The PDK used here is ASAP7 with modified .lib files: the timing, capacitance and power values were changed, while the .lef, .gds and wire RC files are unchanged. All results below are for the modified .lib, and differ from what the original PDK gives.

==> config.mk <==
export PLATFORM = asap7
export DESIGN_NAME = sequenciador_carga_reg_flat
export DESIGN_NICKNAME = d
export VERILOG_FILES = /design/src/rtl/sequenciador_carga_reg_pkg.sv /design/src/rtl/sequenciador_carga_reg_if.sv /design/src/rtl/sequenciador_carga_reg_arbitro_rr.sv /design/src/rtl/sequenciador_carga_reg.sv /design/src/flat_wrapper.sv
export SDC_FILE = /design/constraint.sdc
export NUM_CORES = 1
export LEC_CHECK = 0
export ABC_AREA = 1
export BC_NLDM_LIB_FILES = /design/modified/asap7sc7p5t_AO_RVT_FF_nldm_211120.lib /design/modified/asap7sc7p5t_INVBUF_RVT_FF_nldm_220122.lib /design/modified/asap7sc7p5t_OA_RVT_FF_nldm_211120.lib /design/modified/asap7sc7p5t_SIMPLE_RVT_FF_nldm_211120.lib /design/modified/asap7sc7p5t_SEQ_RVT_FF_nldm_220123.lib
export BUFFER_PORTS_ARGS = -buffer_cell BUFx2_ASAP7_75t_R
export CORE_ASPECT_RATIO = 0.5
export CORE_UTILIZATION = 42
export CORNER = BC
export DETAILED_ROUTE_END_ITERATION = 7
export PLACE_DENSITY = 0.76
export SYNTH_ARGS = -nofsm -noshare
export SYNTH_HDL_FRONTEND = slang
export SYNTH_SLANG_ARGS = --single-unit
==> constraint.sdc <==
# times in ps, capacitances in fF
create_clock -name Clk -period 330 [get_ports Clk]
set_clock_uncertainty 5 [all_clocks]
set_input_delay 33 -clock Clk [delete_from_list [all_inputs] [get_ports Clk]]
set_output_delay 33 -clock Clk [all_outputs]
set_load 1 [all_outputs]
==> src/rtl/sequenciador_carga_reg_pkg.sv <==
// Shared definitions for the register-load sequencer.
// - state_t : FSM encodings (IDLE=0, GRANT=1, WRITE=2, ACK=3)
// - DEF_*   : default sizes that the register bank is built with
// - ptr_w() : width of a requester index (at least 1 bit)
package sequenciador_carga_reg_pkg;
  localparam int DEF_N_REQ = 2;
  localparam int DEF_N_REG = 4;
  localparam int DEF_W     = 8;
  localparam int DEF_RW    = 2;

  typedef enum logic [1:0] {
    IDLE  = 2'd0,
    GRANT = 2'd1,
    WRITE = 2'd2,
    ACK   = 2'd3
  } state_t;

  function automatic int ptr_w(input int n);
    return (n > 1) ? $clog2(n) : 1;
  endfunction
endpackage

==> src/rtl/sequenciador_carga_reg_if.sv <==
// Requester/register-bank bus of the load sequencer.
// - Req/Dest/Din : per-requester request, target register, write data
// - Gnt/Done     : one-hot grant and one-cycle completion pulse
// - Op/A         : register load strobes and shared write data bus
// - Busy         : sequencer not idle
// master = requester side, slave = sequencer side.
interface sequenciador_carga_reg_if #(
  parameter int N_REQ = 2,
  parameter int N_REG = 4,
  parameter int W     = 8,
  parameter int RW    = 2
);
  logic [N_REQ-1:0]         Req;
  logic [N_REQ-1:0][RW-1:0] Dest;
  logic [N_REQ-1:0][W-1:0]  Din;
  logic [N_REQ-1:0]         Gnt;
  logic [N_REQ-1:0]         Done;
  logic [N_REG-1:0]         Op;
  logic [W-1:0]             A;
  logic                     Busy;

  modport master (output Req, Dest, Din, input Gnt, Done, Op, A, Busy);
  modport slave  (input Req, Dest, Din, output Gnt, Done, Op, A, Busy);
endinterface

==> src/rtl/sequenciador_carga_reg_arbitro_rr.sv <==
// Combinational round-robin pick (arbitro_rr).
// - req : request vector
// - ptr : highest-priority requester
// - idx : winner, first set bit at or above ptr, wrapping
// - vld : at least one request present
module sequenciador_carga_reg_arbitro_rr
  import sequenciador_carga_reg_pkg::*;
#(
  parameter int N_REQ = DEF_N_REQ,
  parameter int PW    = ptr_w(N_REQ)
) (
  input  logic [N_REQ-1:0] req,
  input  logic [PW-1:0]    ptr,
  output logic [PW-1:0]    idx,
  output logic             vld
);
  logic [PW:0]   s;
  logic [PW-1:0] j;

  // Walk offsets from farthest to nearest so the nearest hit wins.
  always_comb begin
    idx = '0;
    vld = 1'b0;
    s   = '0;
    j   = '0;
    for (int k = N_REQ - 1; k >= 0; k--) begin
      s = {1'b0, ptr} + (PW+1)'(k);
      if (s >= (PW+1)'(N_REQ)) s = s - (PW+1)'(N_REQ);
      j = s[PW-1:0];
      if (req[j]) begin
        idx = j;
        vld = 1'b1;
      end
    end
  end
endmodule

==> src/rtl/sequenciador_carga_reg.sv <==
// Register-load sequencer: arbitrates requesters round-robin and drives
// the load strobes / shared data bus of the register bank, one load per
// write cycle. Sequence IDLE -> GRANT -> WRITE -> ACK -> IDLE.
// - Clk   : rising-edge clock
// - Rst_n : async active-low reset, release synchronised to Clk
// - bus   : slave side of sequenciador_carga_reg_if
module sequenciador_carga_reg
  import sequenciador_carga_reg_pkg::*;
#(
  parameter int N_REQ = DEF_N_REQ,
  parameter int N_REG = DEF_N_REG,
  parameter int W     = DEF_W,
  parameter int RW    = DEF_RW
) (
  input  logic                     Clk,
  input  logic                     Rst_n,
  sequenciador_carga_reg_if.slave  bus
);
  localparam int PW = ptr_w(N_REQ);

  logic [1:0]       rst_sync;
  logic             rst_i;
  state_t           state, state_nxt;
  logic [PW-1:0]    ptr, win, arb_idx;
  logic             arb_vld;
  logic [N_REQ-1:0] gnt, done, arb_oh, win_oh;
  logic [N_REG-1:0] op, dec;
  logic [W-1:0]     a;

  // Assert immediately, release two edges later.
  always_ff @(posedge Clk or negedge Rst_n)
    if (!Rst_n) rst_sync <= '0;
    else        rst_sync <= {rst_sync[0], 1'b1};
  assign rst_i = rst_sync[1];

  sequenciador_carga_reg_arbitro_rr #(.N_REQ(N_REQ), .PW(PW)) u_arb (
    .req(bus.Req), .ptr(ptr), .idx(arb_idx), .vld(arb_vld)
  );

  assign arb_oh = N_REQ'(1) << arb_idx;
  assign win_oh = N_REQ'(1) << win;

  // Out-of-range destinations decode to no strobe at all.
  always_comb begin
    dec = '0;
    for (int r = 0; r < N_REG; r++)
      if (bus.Dest[win] == RW'(r)) dec[r] = 1'b1;
  end

  always_ff @(posedge Clk or negedge rst_i)
    if (!rst_i) state <= IDLE;
    else        state <= state_nxt;

  always_comb begin
    state_nxt = state;
    case (state)
      IDLE:    if (arb_vld) state_nxt = GRANT;
      GRANT:   state_nxt = bus.Req[win] ? WRITE : IDLE;
      WRITE:   state_nxt = ACK;
      ACK:     state_nxt = IDLE;
      default: state_nxt = IDLE;
    endcase
  end

  // Outputs are registered on the transition into the state that shows them.
  always_ff @(posedge Clk or negedge rst_i)
    if (!rst_i) begin
      ptr  <= '0;
      win  <= '0;
      gnt  <= '0;
      done <= '0;
      op   <= '0;
      a    <= '0;
    end else begin
      done <= '0;
      case (state)
        IDLE: if (arb_vld) begin
          win <= arb_idx;
          gnt <= arb_oh;
        end
        GRANT: if (bus.Req[win]) begin
          op <= dec;
          a  <= bus.Din[win];
        end else begin
          gnt <= '0;            // abort: pointer left untouched
        end
        WRITE: begin
          op   <= '0;
          gnt  <= '0;
          done <= win_oh;
        end
        ACK: ptr <= (win == PW'(N_REQ - 1)) ? '0 : win + 1'b1;
        default: ;
      endcase
    end

  assign bus.Gnt  = gnt;
  assign bus.Done = done;
  assign bus.Op   = op;
  assign bus.A    = a;
  assign bus.Busy = (state != IDLE);
endmodule

==> src/flat_wrapper.sv <==
// flat-port wrapper written by rule: the top's interface ports become plain ports
module sequenciador_carga_reg_flat import sequenciador_carga_reg_pkg::*;
#(
  parameter int N_REQ = DEF_N_REQ,
  parameter int N_REG = DEF_N_REG,
  parameter int W     = DEF_W,
  parameter int RW    = DEF_RW
)
  (Clk, Rst_n, bus_Req, bus_Dest, bus_Din, bus_Gnt, bus_Done, bus_Op, bus_A, bus_Busy);
  sequenciador_carga_reg_if #(.N_REQ(N_REQ), .N_REG(N_REG), .W(W), .RW(RW)) bus_i ();
  input  logic Clk;
  input  logic Rst_n;
  input wire logic [$bits(bus_i.Req)-1:0] bus_Req;
  input wire logic [$bits(bus_i.Dest)-1:0] bus_Dest;
  input wire logic [$bits(bus_i.Din)-1:0] bus_Din;
  output wire logic [$bits(bus_i.Gnt)-1:0] bus_Gnt;
  output wire logic [$bits(bus_i.Done)-1:0] bus_Done;
  output wire logic [$bits(bus_i.Op)-1:0] bus_Op;
  output wire logic [$bits(bus_i.A)-1:0] bus_A;
  output wire logic [$bits(bus_i.Busy)-1:0] bus_Busy;
  assign bus_i.Req = bus_Req;
  assign bus_i.Dest = bus_Dest;
  assign bus_i.Din = bus_Din;
  assign bus_Gnt = bus_i.Gnt;
  assign bus_Done = bus_i.Done;
  assign bus_Op = bus_i.Op;
  assign bus_A = bus_i.A;
  assign bus_Busy = bus_i.Busy;
  sequenciador_carga_reg #(.N_REQ(N_REQ), .N_REG(N_REG), .W(W), .RW(RW)) u_core (.Clk(Clk), .Rst_n(Rst_n), .bus(bus_i));
endmodule
==> asap7_excerpts/config.mk <==
# Some lines of asap7/config.mk
# A value set with ?= is a default, which the design's own settings replace.
export DONT_USE_CELLS          = *x1p*_ASAP7* *xp*_ASAP7*
export DONT_USE_CELLS          += SDF* ICG*
export MIN_ROUTING_LAYER       ?= M2
export MIN_CLK_ROUTING_LAYER   ?= M4
export MAX_ROUTING_LAYER       ?= M7
==> asap7_excerpts/tech.lef <==
# Some lines of asap7/lef/asap7_tech_1x_201209.lef
LAYER M1
  TYPE ROUTING ;
  DIRECTION VERTICAL ;
  PITCH 0.036 ;
  WIDTH 0.018 ;
END M1
LAYER M2
  TYPE ROUTING ;
  DIRECTION HORIZONTAL ;
  WIDTH 0.018 ;
  PITCH 0.045 0.036 ;
END M2
LAYER M3
  TYPE ROUTING ;
  DIRECTION VERTICAL ;
  PITCH 0.036 ;
  WIDTH 0.018 ;
END M3
LAYER M4
  TYPE ROUTING ;
  DIRECTION HORIZONTAL ;
  PITCH 0.048 ;
  WIDTH 0.024 ;
END M4
LAYER M5
  TYPE ROUTING ;
  DIRECTION VERTICAL ;
  PITCH 0.048 ;
  WIDTH 0.024 ;
END M5
LAYER M6
  TYPE ROUTING ;
  DIRECTION HORIZONTAL ;
  PITCH 0.064 ;
  WIDTH 0.032 ;
END M6
LAYER M7
  TYPE ROUTING ;
  DIRECTION VERTICAL ;
  PITCH 0.064 ;
  WIDTH 0.032 ;
  TYPE ROUTING ;
  DIRECTION VERTICAL ;
END M7
# Some lines of asap7/lef/asap7sc7p5t_28_R_1x_220121a.lef
SITE asap7sc7p5t
  CLASS CORE ;
  SIZE 0.054 BY 0.270 ;
END asap7sc7p5t
==> asap7_excerpts/setRC.tcl <==
# Some lines of asap7/setRC.tcl
# Resistance in kohm and capacitance in fF, per um of wire. Final timing uses extracted values instead.
set_layer_rc -layer M2 -resistance 4.62311E-02 -capacitance 1.84542E-01
set_layer_rc -layer M3 -resistance 3.63251E-02 -capacitance 1.53955E-01
set_layer_rc -layer M4 -resistance 2.03083E-02 -capacitance 1.89434E-01
set_layer_rc -layer M5 -resistance 1.93005E-02 -capacitance 1.71593E-01
set_layer_rc -layer M6 -resistance 1.18619E-02 -capacitance 1.76146E-01
set_layer_rc -layer M7 -resistance 1.25311E-02 -capacitance 1.47030E-01
set_wire_rc -signal -resistance 3.23151E-02 -capacitance 1.73323E-01
set_wire_rc -clock -resistance 5.13971E-02 -capacitance 1.44549E-01
==> asap7_excerpts/modified/cells.lib <==
/* Modified .lib (not the original ASAP7 values) */
/* Excerpt of the modified library that the flow read. Cells: for some kinds of gate, the type with
   the most total area after synthesis. Some cells of the worst setup path after synthesis are
   included. Delay tables are given for some arcs of that path, cut to the rows and columns near its
   slews and loads. Further tables are examples, with their first few index points only. All files
   have the units and conditions of the first. Other cells, attributes and tables are omitted. */
/* /design/modified/asap7sc7p5t_AO_RVT_FF_nldm_211120.lib (modified) */
library (asap7sc7p5t_AO_RVT_FF_nldm_211120) {
  delay_model : table_lookup;
  capacitive_load_unit (1,ff);
  leakage_power_unit : "1pW";
  time_unit : "1ps";
  voltage_unit : "1V";
  nom_voltage : 0.77;
  lu_table_template (delay_template_7x7_x1) {
    variable_1 : input_net_transition;
    variable_2 : total_output_net_capacitance;
  }
  cell (AOI21x1_ASAP7_75t_R) {
    area : 0.11664;
    leakage_power () {
      value : 71.0975;
    }
    pin (Y) {
      direction : output;
      function : "(!A1 * !B) + (!A2 * !B)";
      timing () {
        related_pin : "A1";
        timing_sense : negative_unate;
        timing_type : combinational;
        cell_rise (delay_template_7x7_x1) {
          index_1 ("5, 10");
          index_2 ("0.36, 0.72, 1.44");
          values ( \
            "6.0875, 7.14446, 9.15832", \
            "7.04652, 8.22153, 10.2703" \
          );
        }
      }
    }
    pin (A1) {
      direction : input;
      capacitance : 0.905047;
    }
    pin (A2) {
      direction : input;
      capacitance : 0.795532;
    }
    pin (B) {
      direction : input;
      capacitance : 0.906383;
    }
  }
}
/* /design/modified/asap7sc7p5t_INVBUF_RVT_FF_nldm_220122.lib (modified) */
library (asap7sc7p5t_INVBUF_RVT_FF_nldm_211120) {
  lu_table_template (delay_template_7x7_x1) {
    variable_1 : input_net_transition;
    variable_2 : total_output_net_capacitance;
  }
  power_lut_template (power_template_7x7_x1) {
    variable_1 : input_transition_time;
    variable_2 : total_output_net_capacitance;
  }
  cell (BUFx6f_ASAP7_75t_R) {
    area : 0.1458;
    leakage_power () {
      value : 412.269;
    }
    pin (Y) {
      direction : output;
      function : "A";
      timing () {
        related_pin : "A";
        timing_sense : positive_unate;
        timing_type : combinational;
        cell_fall (delay_template_7x7_x1) {
          index_1 ("10, 20, 40");
          index_2 ("2.88, 5.76");
          values ( \
            "10.5584, 11.8374", \
            "12.9881, 14.2869", \
            "16.4752, 17.8461" \
          );
        }
      }
    }
    pin (A) {
      direction : input;
      capacitance : 0.91988;
    }
  }
  cell (INVx1_ASAP7_75t_R) {
    area : 0.04374;
    leakage_power () {
      value : 31.6377;
    }
    pin (Y) {
      direction : output;
      function : "!A";
      internal_power () {
        related_pin : "A";
        rise_power (power_template_7x7_x1) {
          index_1 ("5, 10, 20");
          index_2 ("0.72, 1.44");
          values ( \
            "0.274761, 0.282978", \
            "0.264547, 0.269493", \
            "0.268115, 0.270047" \
          );
        }
      }
    }
    pin (A) {
      direction : input;
      capacitance : 0.670042;
    }
  }
  cell (INVx4_ASAP7_75t_R) {
    area : 0.08748;
    pin (Y) {
      direction : output;
      function : "!A";
      timing () {
        related_pin : "A";
        timing_sense : negative_unate;
        timing_type : combinational;
        cell_rise (delay_template_7x7_x1) {
          index_1 ("5, 10, 20");
          index_2 ("2.88, 5.76, 11.52");
          values ( \
            "4.32142, 6.02894, 9.41853", \
            "5.54454, 7.53597, 10.9468", \
            "7.27942, 9.8825, 13.8986" \
          );
        }
      }
    }
    pin (A) {
      direction : input;
      capacitance : 2.54143;
    }
  }
}
/* /design/modified/asap7sc7p5t_OA_RVT_FF_nldm_211120.lib (modified) */
library (asap7sc7p5t_OA_RVT_FF_nldm_211120) {
  lu_table_template (delay_template_7x7_x1) {
    variable_1 : input_net_transition;
    variable_2 : total_output_net_capacitance;
  }
  cell (OAI21x1_ASAP7_75t_R) {
    area : 0.11664;
    leakage_power () {
      value : 104.395;
    }
    pin (Y) {
      direction : output;
      function : "(!A1 * !A2) + (!B)";
      timing () {
        related_pin : "A1";
        timing_sense : negative_unate;
        timing_type : combinational;
        cell_rise (delay_template_7x7_x1) {
          index_1 ("5, 10");
          index_2 ("0.72, 1.44");
          values ( \
            "8.69147, 10.8756", \
            "10.4077, 12.5576" \
          );
        }
      }
    }
    pin (A1) {
      direction : input;
      capacitance : 0.991368;
    }
    pin (A2) {
      direction : input;
      capacitance : 0.863136;
    }
    pin (B) {
      direction : input;
      capacitance : 1.10311;
    }
  }
}
/* /design/modified/asap7sc7p5t_SIMPLE_RVT_FF_nldm_211120.lib (modified) */
library (asap7sc7p5t_SIMPLE_RVT_FF_nldm_250407) {
  lu_table_template (delay_template_7x7) {
    variable_1 : input_net_transition;
    variable_2 : total_output_net_capacitance;
  }
  power_lut_template (power_template_7x7) {
    variable_1 : input_transition_time;
    variable_2 : total_output_net_capacitance;
  }
  cell (AND3x1_ASAP7_75t_R) {
    area : 0.08748;
    cell_leakage_power : 75.4443;
    leakage_power () {
      value : 75.4443;
    }
    pin (Y) {
      direction : output;
      function : "(A * B * C)";
      timing () {
        related_pin : "A";
        timing_sense : positive_unate;
        timing_type : combinational;
        cell_rise (delay_template_7x7) {
          index_1 ("5, 10, 20");
          index_2 ("0.72, 1.44, 2.88");
          values ( \
            "10.262, 11.9299, 14.7778", \
            "11.0801, 12.7387, 15.5822", \
            "12.7018, 14.3691, 17.2216" \
          );
        }
      }
    }
    pin (A) {
      direction : input;
      capacitance : 0.594523;
    }
    pin (B) {
      direction : input;
      capacitance : 0.557327;
    }
    pin (C) {
      direction : input;
      capacitance : 0.587329;
    }
  }
  cell (NAND2x1_ASAP7_75t_R) {
    area : 0.08748;
    cell_leakage_power : 101.502;
    leakage_power () {
      value : 101.502;
    }
    pin (Y) {
      direction : output;
      function : "(!A) + (!B)";
      internal_power () {
        related_pin : "B";
        rise_power (power_template_7x7) {
          index_1 ("5, 10, 20");
          index_2 ("0.72, 1.44");
          values ( \
            "0.269352, 0.294488", \
            "0.245665, 0.267473", \
            "0.237291, 0.250337" \
          );
        }
      }
    }
    pin (A) {
      direction : input;
      capacitance : 0.809235;
    }
    pin (B) {
      direction : input;
      capacitance : 0.810412;
    }
  }
  cell (NAND2x2_ASAP7_75t_R) {
    area : 0.1458;
    pin (Y) {
      direction : output;
      function : "(!A) + (!B)";
      timing () {
        related_pin : "B";
        timing_sense : negative_unate;
        timing_type : combinational;
        cell_fall (delay_template_7x7) {
          index_1 ("5, 10");
          index_2 ("1.44, 2.88, 5.76, 11.52");
          values ( \
            "3.06556, 3.97705, 5.73504, 9.20064", \
            "3.73871, 4.83077, 6.62198, 10.096" \
          );
        }
      }
    }
    pin (A) {
      direction : input;
      capacitance : 1.57432;
    }
    pin (B) {
      direction : input;
      capacitance : 1.66632;
    }
  }
  cell (NOR2x1_ASAP7_75t_R) {
    area : 0.08748;
    cell_leakage_power : 70.1855;
    leakage_power () {
      value : 70.1855;
    }
    pin (Y) {
      direction : output;
      function : "(!A * !B)";
      timing () {
        related_pin : "A";
        timing_sense : negative_unate;
        timing_type : combinational;
        cell_rise (delay_template_7x7) {
          index_1 ("5, 10");
          index_2 ("0.72, 1.44, 2.88");
          values ( \
            "4.46188, 5.70414, 8.13384", \
            "5.26333, 6.54524, 8.9871" \
          );
        }
      }
    }
    pin (A) {
      direction : input;
      capacitance : 1.13302;
    }
    pin (B) {
      direction : input;
      capacitance : 1.14836;
    }
  }
  cell (OR2x2_ASAP7_75t_R) {
    area : 0.08748;
    cell_leakage_power : 134.567;
    leakage_power () {
      value : 134.567;
    }
    pin (Y) {
      direction : output;
      function : "(A) + (B)";
      timing () {
        related_pin : "A";
        timing_sense : positive_unate;
        timing_type : combinational;
        cell_rise (delay_template_7x7) {
          index_1 ("5, 10");
          index_2 ("1.44, 2.88, 5.76");
          values ( \
            "8.99873, 10.4826, 13.0984", \
            "9.98197, 11.462, 14.0826" \
          );
        }
      }
    }
    pin (A) {
      direction : input;
      capacitance : 0.459295;
    }
    pin (B) {
      direction : input;
      capacitance : 0.457634;
    }
  }
  cell (TIEHIx1_ASAP7_75t_R) {
    area : 0.04374;
    cell_leakage_power : 1.61726;
    leakage_power () {
      value : 1.61726;
    }
    pin (H) {
      direction : output;
      function : "1";
    }
  }
  cell (XNOR2x2_ASAP7_75t_R) {
    area : 0.16038;
    cell_leakage_power : 142.016;
    leakage_power () {
      value : 142.016;
    }
    pin (Y) {
      direction : output;
      function : "(A * B) + (!A * !B)";
      timing () {
        related_pin : "A";
        timing_sense : non_unate;
        timing_type : combinational;
        cell_rise (delay_template_7x7) {
          index_1 ("5, 10, 20");
          index_2 ("1.44, 2.88, 5.76");
          values ( \
            "12.4412, 13.8016, 16.2441", \
            "13.1344, 14.4981, 16.9381", \
            "14.3477, 15.7097, 18.156" \
          );
        }
      }
    }
    pin (A) {
      direction : input;
      capacitance : 0.930726;
    }
    pin (B) {
      direction : input;
      capacitance : 0.872332;
    }
  }
}
/* /design/modified/asap7sc7p5t_SEQ_RVT_FF_nldm_220123.lib (modified) */
library (asap7sc7p5t_SEQ_RVT_FF_nldm_220123) {
  lu_table_template (delay_template_7x7) {
    variable_1 : input_net_transition;
    variable_2 : total_output_net_capacitance;
  }
  power_lut_template (passive_power_template_7x1) {
    variable_1 : input_transition_time;
  }
  cell (DFFASRHQNx1_ASAP7_75t_R) {
    area : 0.37908;
    leakage_power () {
      value : 207.831;
    }
    pin (QN) {
      direction : output;
      function : "IQN";
      timing () {
        related_pin : "CLK";
        timing_sense : non_unate;
        timing_type : rising_edge;
        cell_fall (delay_template_7x7) {
          index_1 ("5, 10");
          index_2 ("0.72, 1.44");
          values ( \
            "31.044, 34.3746", \
            "32.3464, 35.6812" \
          );
        }
      }
    }
    pin (CLK) {
      direction : input;
      capacitance : 0.49812;
      internal_power () {
        when : "(!D * !RESETN * !SETN * !QN)";
        rise_power (passive_power_template_7x1) {
          index_1 ("5, 10");
          values ( \
            "0.44154, 0.435151" \
          );
        }
      }
    }
    pin (D) {
      direction : input;
      capacitance : 0.617195;
    }
    pin (RESETN) {
      direction : input;
      capacitance : 0.79488;
    }
    pin (SETN) {
      direction : input;
      capacitance : 1.15282;
    }
    ff (IQN,IQNN) {
      clear : "!SETN";
      clocked_on : "CLK";
      next_state : "!D";
      preset : "!RESETN";
    }
  }
}
(results with the modified .lib)
# Word-level counts from Yosys, hierarchy flattened
# Index checks and enable logic that the tools add are counted.
# word_totals
register_bits	22
inputBits	24
output_inout_bits	17
word_cells	67
# classes
add_sub_neg	4
n_lt_le_gt_ge	5
eq_ne	9
shift	2
mux	30
reduce_logical	9
# op_table
op	count
1-bit 2-to-1 mux	17
8-bit 2-to-1 mux	2
2-bit 2-to-1 mux	7
2-bit equality test (second input constant)	4
2-bit case mux with 4 select lines	1
4-bit case mux with 2 select lines	1
1-bit by 2-bit < comparator with 1-bit output (second input constant)	3
2-bit case mux with 3 select lines	1
2-bit AND reduction	3
2-bit by 1-bit equality test with 1-bit output (second input constant)	2
2-bit logical NOT	2
4-bit 2-to-1 mux	1
2-bit by 1-bit inequality test with 1-bit output (second input constant)	2
2-bit nonzero test	2
1-bit by 1-bit << shifter with 2-bit output (first input constant)	2
3-bit AND reduction	1
3-bit nonzero test	1
1-bit by 1-bit adder with 2-bit output (second input constant)	1
1-bit by 2-bit >= comparator with 1-bit output (second input constant)	1
2-bit >= comparator (second input constant)	1
2-bit inequality test (second input constant)	1
1-bit subtractor (second input constant)	2
1-bit adder (second input constant)	1

# Logic depth before layout (Yosys ltp)
# depth
word_depth	10
depth_mapped	9

# Hierarchy
# A second synthesis with hierarchy kept.
# unflattened
hier_cells	155
hier_area_um2	20.864
# modules_own_cells
module	n_inst	cells_each	area_per_inst_um2
sequenciador_carga_reg	1	150	20.368
sequenciador_carga_reg_arbitro_rr	1	5	0.496

# Worst setup path before layout
# Ideal clock, no wire load.
# synth_path
kind	reg-to-reg
from	register u_core.win
to	register u_core.op[0], in the netlist u_core.bus.Op[0]
setup_time_ps	12.3
t_arrival_ps	90.1
slack_ps	222.6
stages_incl_launch_ff	10
path_buffers	2
cell_sequence	DFFASRHQNx1 > BUFx6f > INVx4 > NAND2x2 > NAND2x1 > NAND2x2 > INVx4 > BUFx12f > NAND3x1 > NAND2x2
# synth_via
elab_chain_len	6
elab_cells_between_ends	10
# synth_rtl
item	line_no	text
start, declared	sequenciador_carga_reg.sv:24	logic [PW-1:0] ptr, win, arb_idx;
start signal, assigned	sequenciador_carga_reg.sv:78	win <= arb_idx;
2-bit 2-to-1 mux (implied by the code) (2 in series)	sequenciador_carga_reg.sv:47	if (bus.Dest[win] == RW'(r)) dec[r] = 1'b1;
2-bit logical NOT	sequenciador_carga_reg.sv:47	
1-bit 2-to-1 mux	sequenciador_carga_reg.sv:47	
4-bit 2-to-1 mux	sequenciador_carga_reg.sv:81	GRANT: if (bus.Req[win]) begin
4-bit case mux with 2 select lines	sequenciador_carga_reg.sv:76	case (state)
end signal, assigned	sequenciador_carga_reg.sv:72	op <= '0;
end signal, assigned	sequenciador_carga_reg.sv:82	op <= dec;
end signal, assigned	sequenciador_carga_reg.sv:88	op <= '0;
end, declared	sequenciador_carga_reg.sv:27	logic [N_REG-1:0] op, dec;
# Several ways; a longest one is shown, not always the timed one. The select of a mux whose other input is x is not followed.
# A chain may end at the register's enable or synchronous reset.

# Worst setup path in the final report
# Same ends and word-level chain as after synthesis.

# Cells and area after synthesis, for the excerpt's cell types
# synth_cells_by_type
cell_type	count	total_area_um2
DFFASRHQNx1	22	8.340
NAND2x1	56	4.899
INVx1	29	1.268
OAI21x1	9	1.050
BUFx6f	5	0.729
NOR2x1	8	0.700
NAND2x2	3	0.437
AOI21x1	2	0.233
AND3x1	2	0.175
INVx4	2	0.175
XNOR2x2	1	0.160
OR2x2	1	0.087
TIEHIx1	1	0.044
other types (7)	14	1.866
total	155	20.164

# Slew, load and delay along the worst setup path after synthesis
# Ideal clock, no wire load.
# synth_launch
kind	reg-to-reg
launch_clk_at_ps	0.0
# synth_arcs
cell_type	pins	edge_in_out	input_transition_ps	load_fF	arc_delay_ps
DFFASRHQNx1	CLK -> QN	rise -> fall	0.0	0.92	30.7
BUFx6f	A -> Y	fall -> fall	13.3	5.02	12.3
INVx4	A -> Y	fall -> rise	6.2	4.98	5.9
NAND2x2	B -> Y	rise -> fall	8.1	0.81	3.0
NAND2x1	B -> Y	fall -> rise	3.4	1.66	5.0
NAND2x2	B -> Y	rise -> fall	8.7	8.44	8.0
INVx4	A -> Y	fall -> rise	13.1	3.41	6.5
BUFx12f	A -> Y	rise -> rise	7.6	8.60	10.7
NAND3x1	A -> Y	rise -> fall	6.9	1.67	4.6
NAND2x2	B -> Y	fall -> rise	7.4	0.62	3.5
# synth_capture
t_arrival_ps	90.1
required_ps	312.7
slack_ps	222.6

(results with the modified .lib)
==> impl_results.md <==
* H-Tree Depth at 1
* Seq/Total Area, Yosys at 0.414
* Synth Instances at around 160
* Design Power at approximately 560 uW
* Delay of the slowest cell on the worst path at 85 ps
* N_diodes at 0
* Setup TNS at 0 ps
* Syn Area/Cell at 0.130 um^2
* Post-synthesis register bit count at 22
* Top post-synthesis cells by area: DFFASRHQNx1, NAND2x1, INVx1, NAND3x1, OAI21x1
* M4 wire length at about 33 um
* Top-area cell type share of the netlist area at 0.414
* Yosys top cell by area: DFFASRHQNx1
* Worst path slowest cell: DFFASRHQNx1
* VDD IR max at 5.85 mV
* Cell Chain, Critical Path: INVx4 -> NAND2x2 -> NAND2x1 -> NAND2x2 -> INVx4 -> NAND3x1 -> NAND2x2
* WL per Instance at between 1 and 1.5 um
* Reg area at about 8.3 um^2
* Area grow syn2layout at 21.6%
* Clk Latency, worst-skew pair at 27 ps
* Max Slew Vio Count at 0
* Crit Path Max Fanout at 22
* RSZ-0062 raised after global routing: false
* Design Area, Final at 24.5 um^2
* Initial DRC Count at 26
* Boundary pin count at 41
* Fin crit share at 0.533
* Routability-driven placement congestion ratio at around 0.53
* CTS Buf Count at 3
* Most common cell in the netlist: NAND2x1
* Slew headroom at 0.609
* Number of global-route vias before repair at 1,350
* Final wirelength at 322 um
* Unique masters post-synth at 20
* Ratio of cells with drive above 1 in the final layout at 0.264
* Setup ws final at between 150 and 200 ps
* CP Data Arrival Time at roughly 190 ps
* Total global routing overflow at 0
* Buf/Inv on CP at 2
* Status: complete, no violations
* Port Buf Inserts at 40
* Critical path required time at 341 ps
* Synthesized area at about 20 um^2
* Max Buffers Root-to-Sink at 2
* Achievable frequency at 5.68 GHz
* Leak pwr at 0.0157 uW
* ANT nets after route at 0
* Worst slack at placement at around 160 ps
* Dpl cell area at 23.9 um^2
* Power per Cell Area at approximately 23,000 mW/mm^2
* Tmin final at 176 ps
* Post-CTS setup buffer count at 0
* CTS sink count at 22
* Synth warnings at 1
* CTS tree: built
* Post-DP HPWL at 265 um
* GRT Overall Usage at 0.0527
* Critical path type: flip-flop to flip-flop
* Pin count of the biggest net entering global routing at 23
* Max-cap viol count at 0
* Die width at 11.8 um
* Die Area at 81.4 um^2
* Number of setup violations in the final report at 0
* Synth top cells by count: NAND2x1, INVx1, DFFASRHQNx1
* Critical path's most frequent cell: NAND2x2
* M2 wire length at 110 um
* Clk slew on worst S/H paths at ~21 ps
* Core footprint at 44.6 um^2
* Row count at 17
* Initial DRT Pass Iterations at 2
* Clock root buffer master: BUFx2
* Vias at 1,309
* First-pass GRT wire length at 559 um
* Area of the multi-input gates at 9.04 um^2
* Initial Util at 0.452
* Filler cells at between 200 and 250
* Hold_ws at 7.88 ps
* Prevailing post-synth register cell: DFFASRHQNx1
* Measured slew at the worst slew-check pin at between 100 and 150 ps
* Cell family with most CP delay: flip-flops
* Worst min path class: input port to asynchronous set/reset pin
* CP Launch Type: flip-flop
* Crit. End Element: flip-flop
* Routed length on M3 at 155 um
* DRC viols at 0
* Final hold violations at 0
* Height of the die at 6.90 um
* Nets at ~240
* Vias per cell at roughly 5.2
* Async S/R FF share, synth at 1.00
[layout by cell type (no fill, tap or decap), drive strengths merged]
cell        n
OR2         1
AND2        1
INV        34
NAND2      59
NAND3       7
AO21        1
XNOR2       1
NOR2        8
OAI21       9
BUF        46
DFFASRHQN  22
AND3        2
AOI21       2
TIEHI      23
[metal layers]
layer,global-route usage,up-vias,share of wire
M1,-,542,-
M2,0.104,658,0.34
M3,0.103,82,0.48
M4,0.0244,27,0.10
M5,0.0294,0,0.075
M6,0,0,0
M7,0,-,0
[final timing paths]
path / startpoint / end / slack [ps] / depth (start not counted)
max: u_core.win / u_core.bus.Op[0] / 154 / 7
min: Rst_n / u_core.rst_sync[1] / 8 / 3
max reg2reg: u_core.win / u_core.bus.Op[0] / 154 / 7
min reg2reg: u_core.rst_sync[0] / u_core.rst_sync[1] / 22 / 1
max in group asynchronous: u_core.rst_sync[1] / u_core.bus.Op[0] / 256 / 1
min in group Clk: bus_Din[3] / u_core.bus.A[3] / 13 / 5
[repair_timing]
| item | CTS | global route |
|---|---|---|
| gates resized for setup | 0 | 0 |
| hold buffers | 2 | 0 |
| hold endpoints to repair | 2 | 0 |
[registers in the layout (all words and copies together), names as in the netlist]
register / cells
u_core.bus.A: 8
u_core.bus.Op: 4
u_core.bus.Done: 2
u_core.bus.Gnt: 2
u_core.rst_sync: 2
u_core.state: 2
u_core.ptr: 1
u_core.win: 1
[through the flow]
step	utilization	cells
2_1_floorplan	-	177
3_3_place_gp	0.536	244
3_5_place_dp	0.536	244
4_1_cts	0.550	250
5_1_grt	0.550	250
6_report	0.550	250
[final cells by class]
type                            count  area share
Tie cell                           23      0.0410
Sequential cell                    22       0.340
Multi-Input combinational cell     91       0.369
Timing Repair Buffer               42       0.125
Tap cell                           34      0.0404
Inverter                           34      0.0666
Clock buffer                        4      0.0184
[power by group]
| group | internal (uW) | switching [uW] | total [uW] |
|---|---|---|---|
| clock network | 32.5 | 29.4 | 61.9 |
| registers | 192 | 38.3 | 230 |
| logic | 131 | 138 | 269 |
| total | 355 | 206 | 561 |
[tightest hold or removal path: stages]
cell	delay, ps
BUFx2	8
BUFx2	8
BUFx2	10
[kinds of logic after synthesis]
kind of cell / synth area share
AO/OA/AOI/OAI: 0.0680
AND/OR/NAND/NOR: 0.372
other: 0.00217
flip-flops: 0.414
buffers and inverters: 0.136
XOR/XNOR: 0.00795
Power figures use the tool's default switching activity.
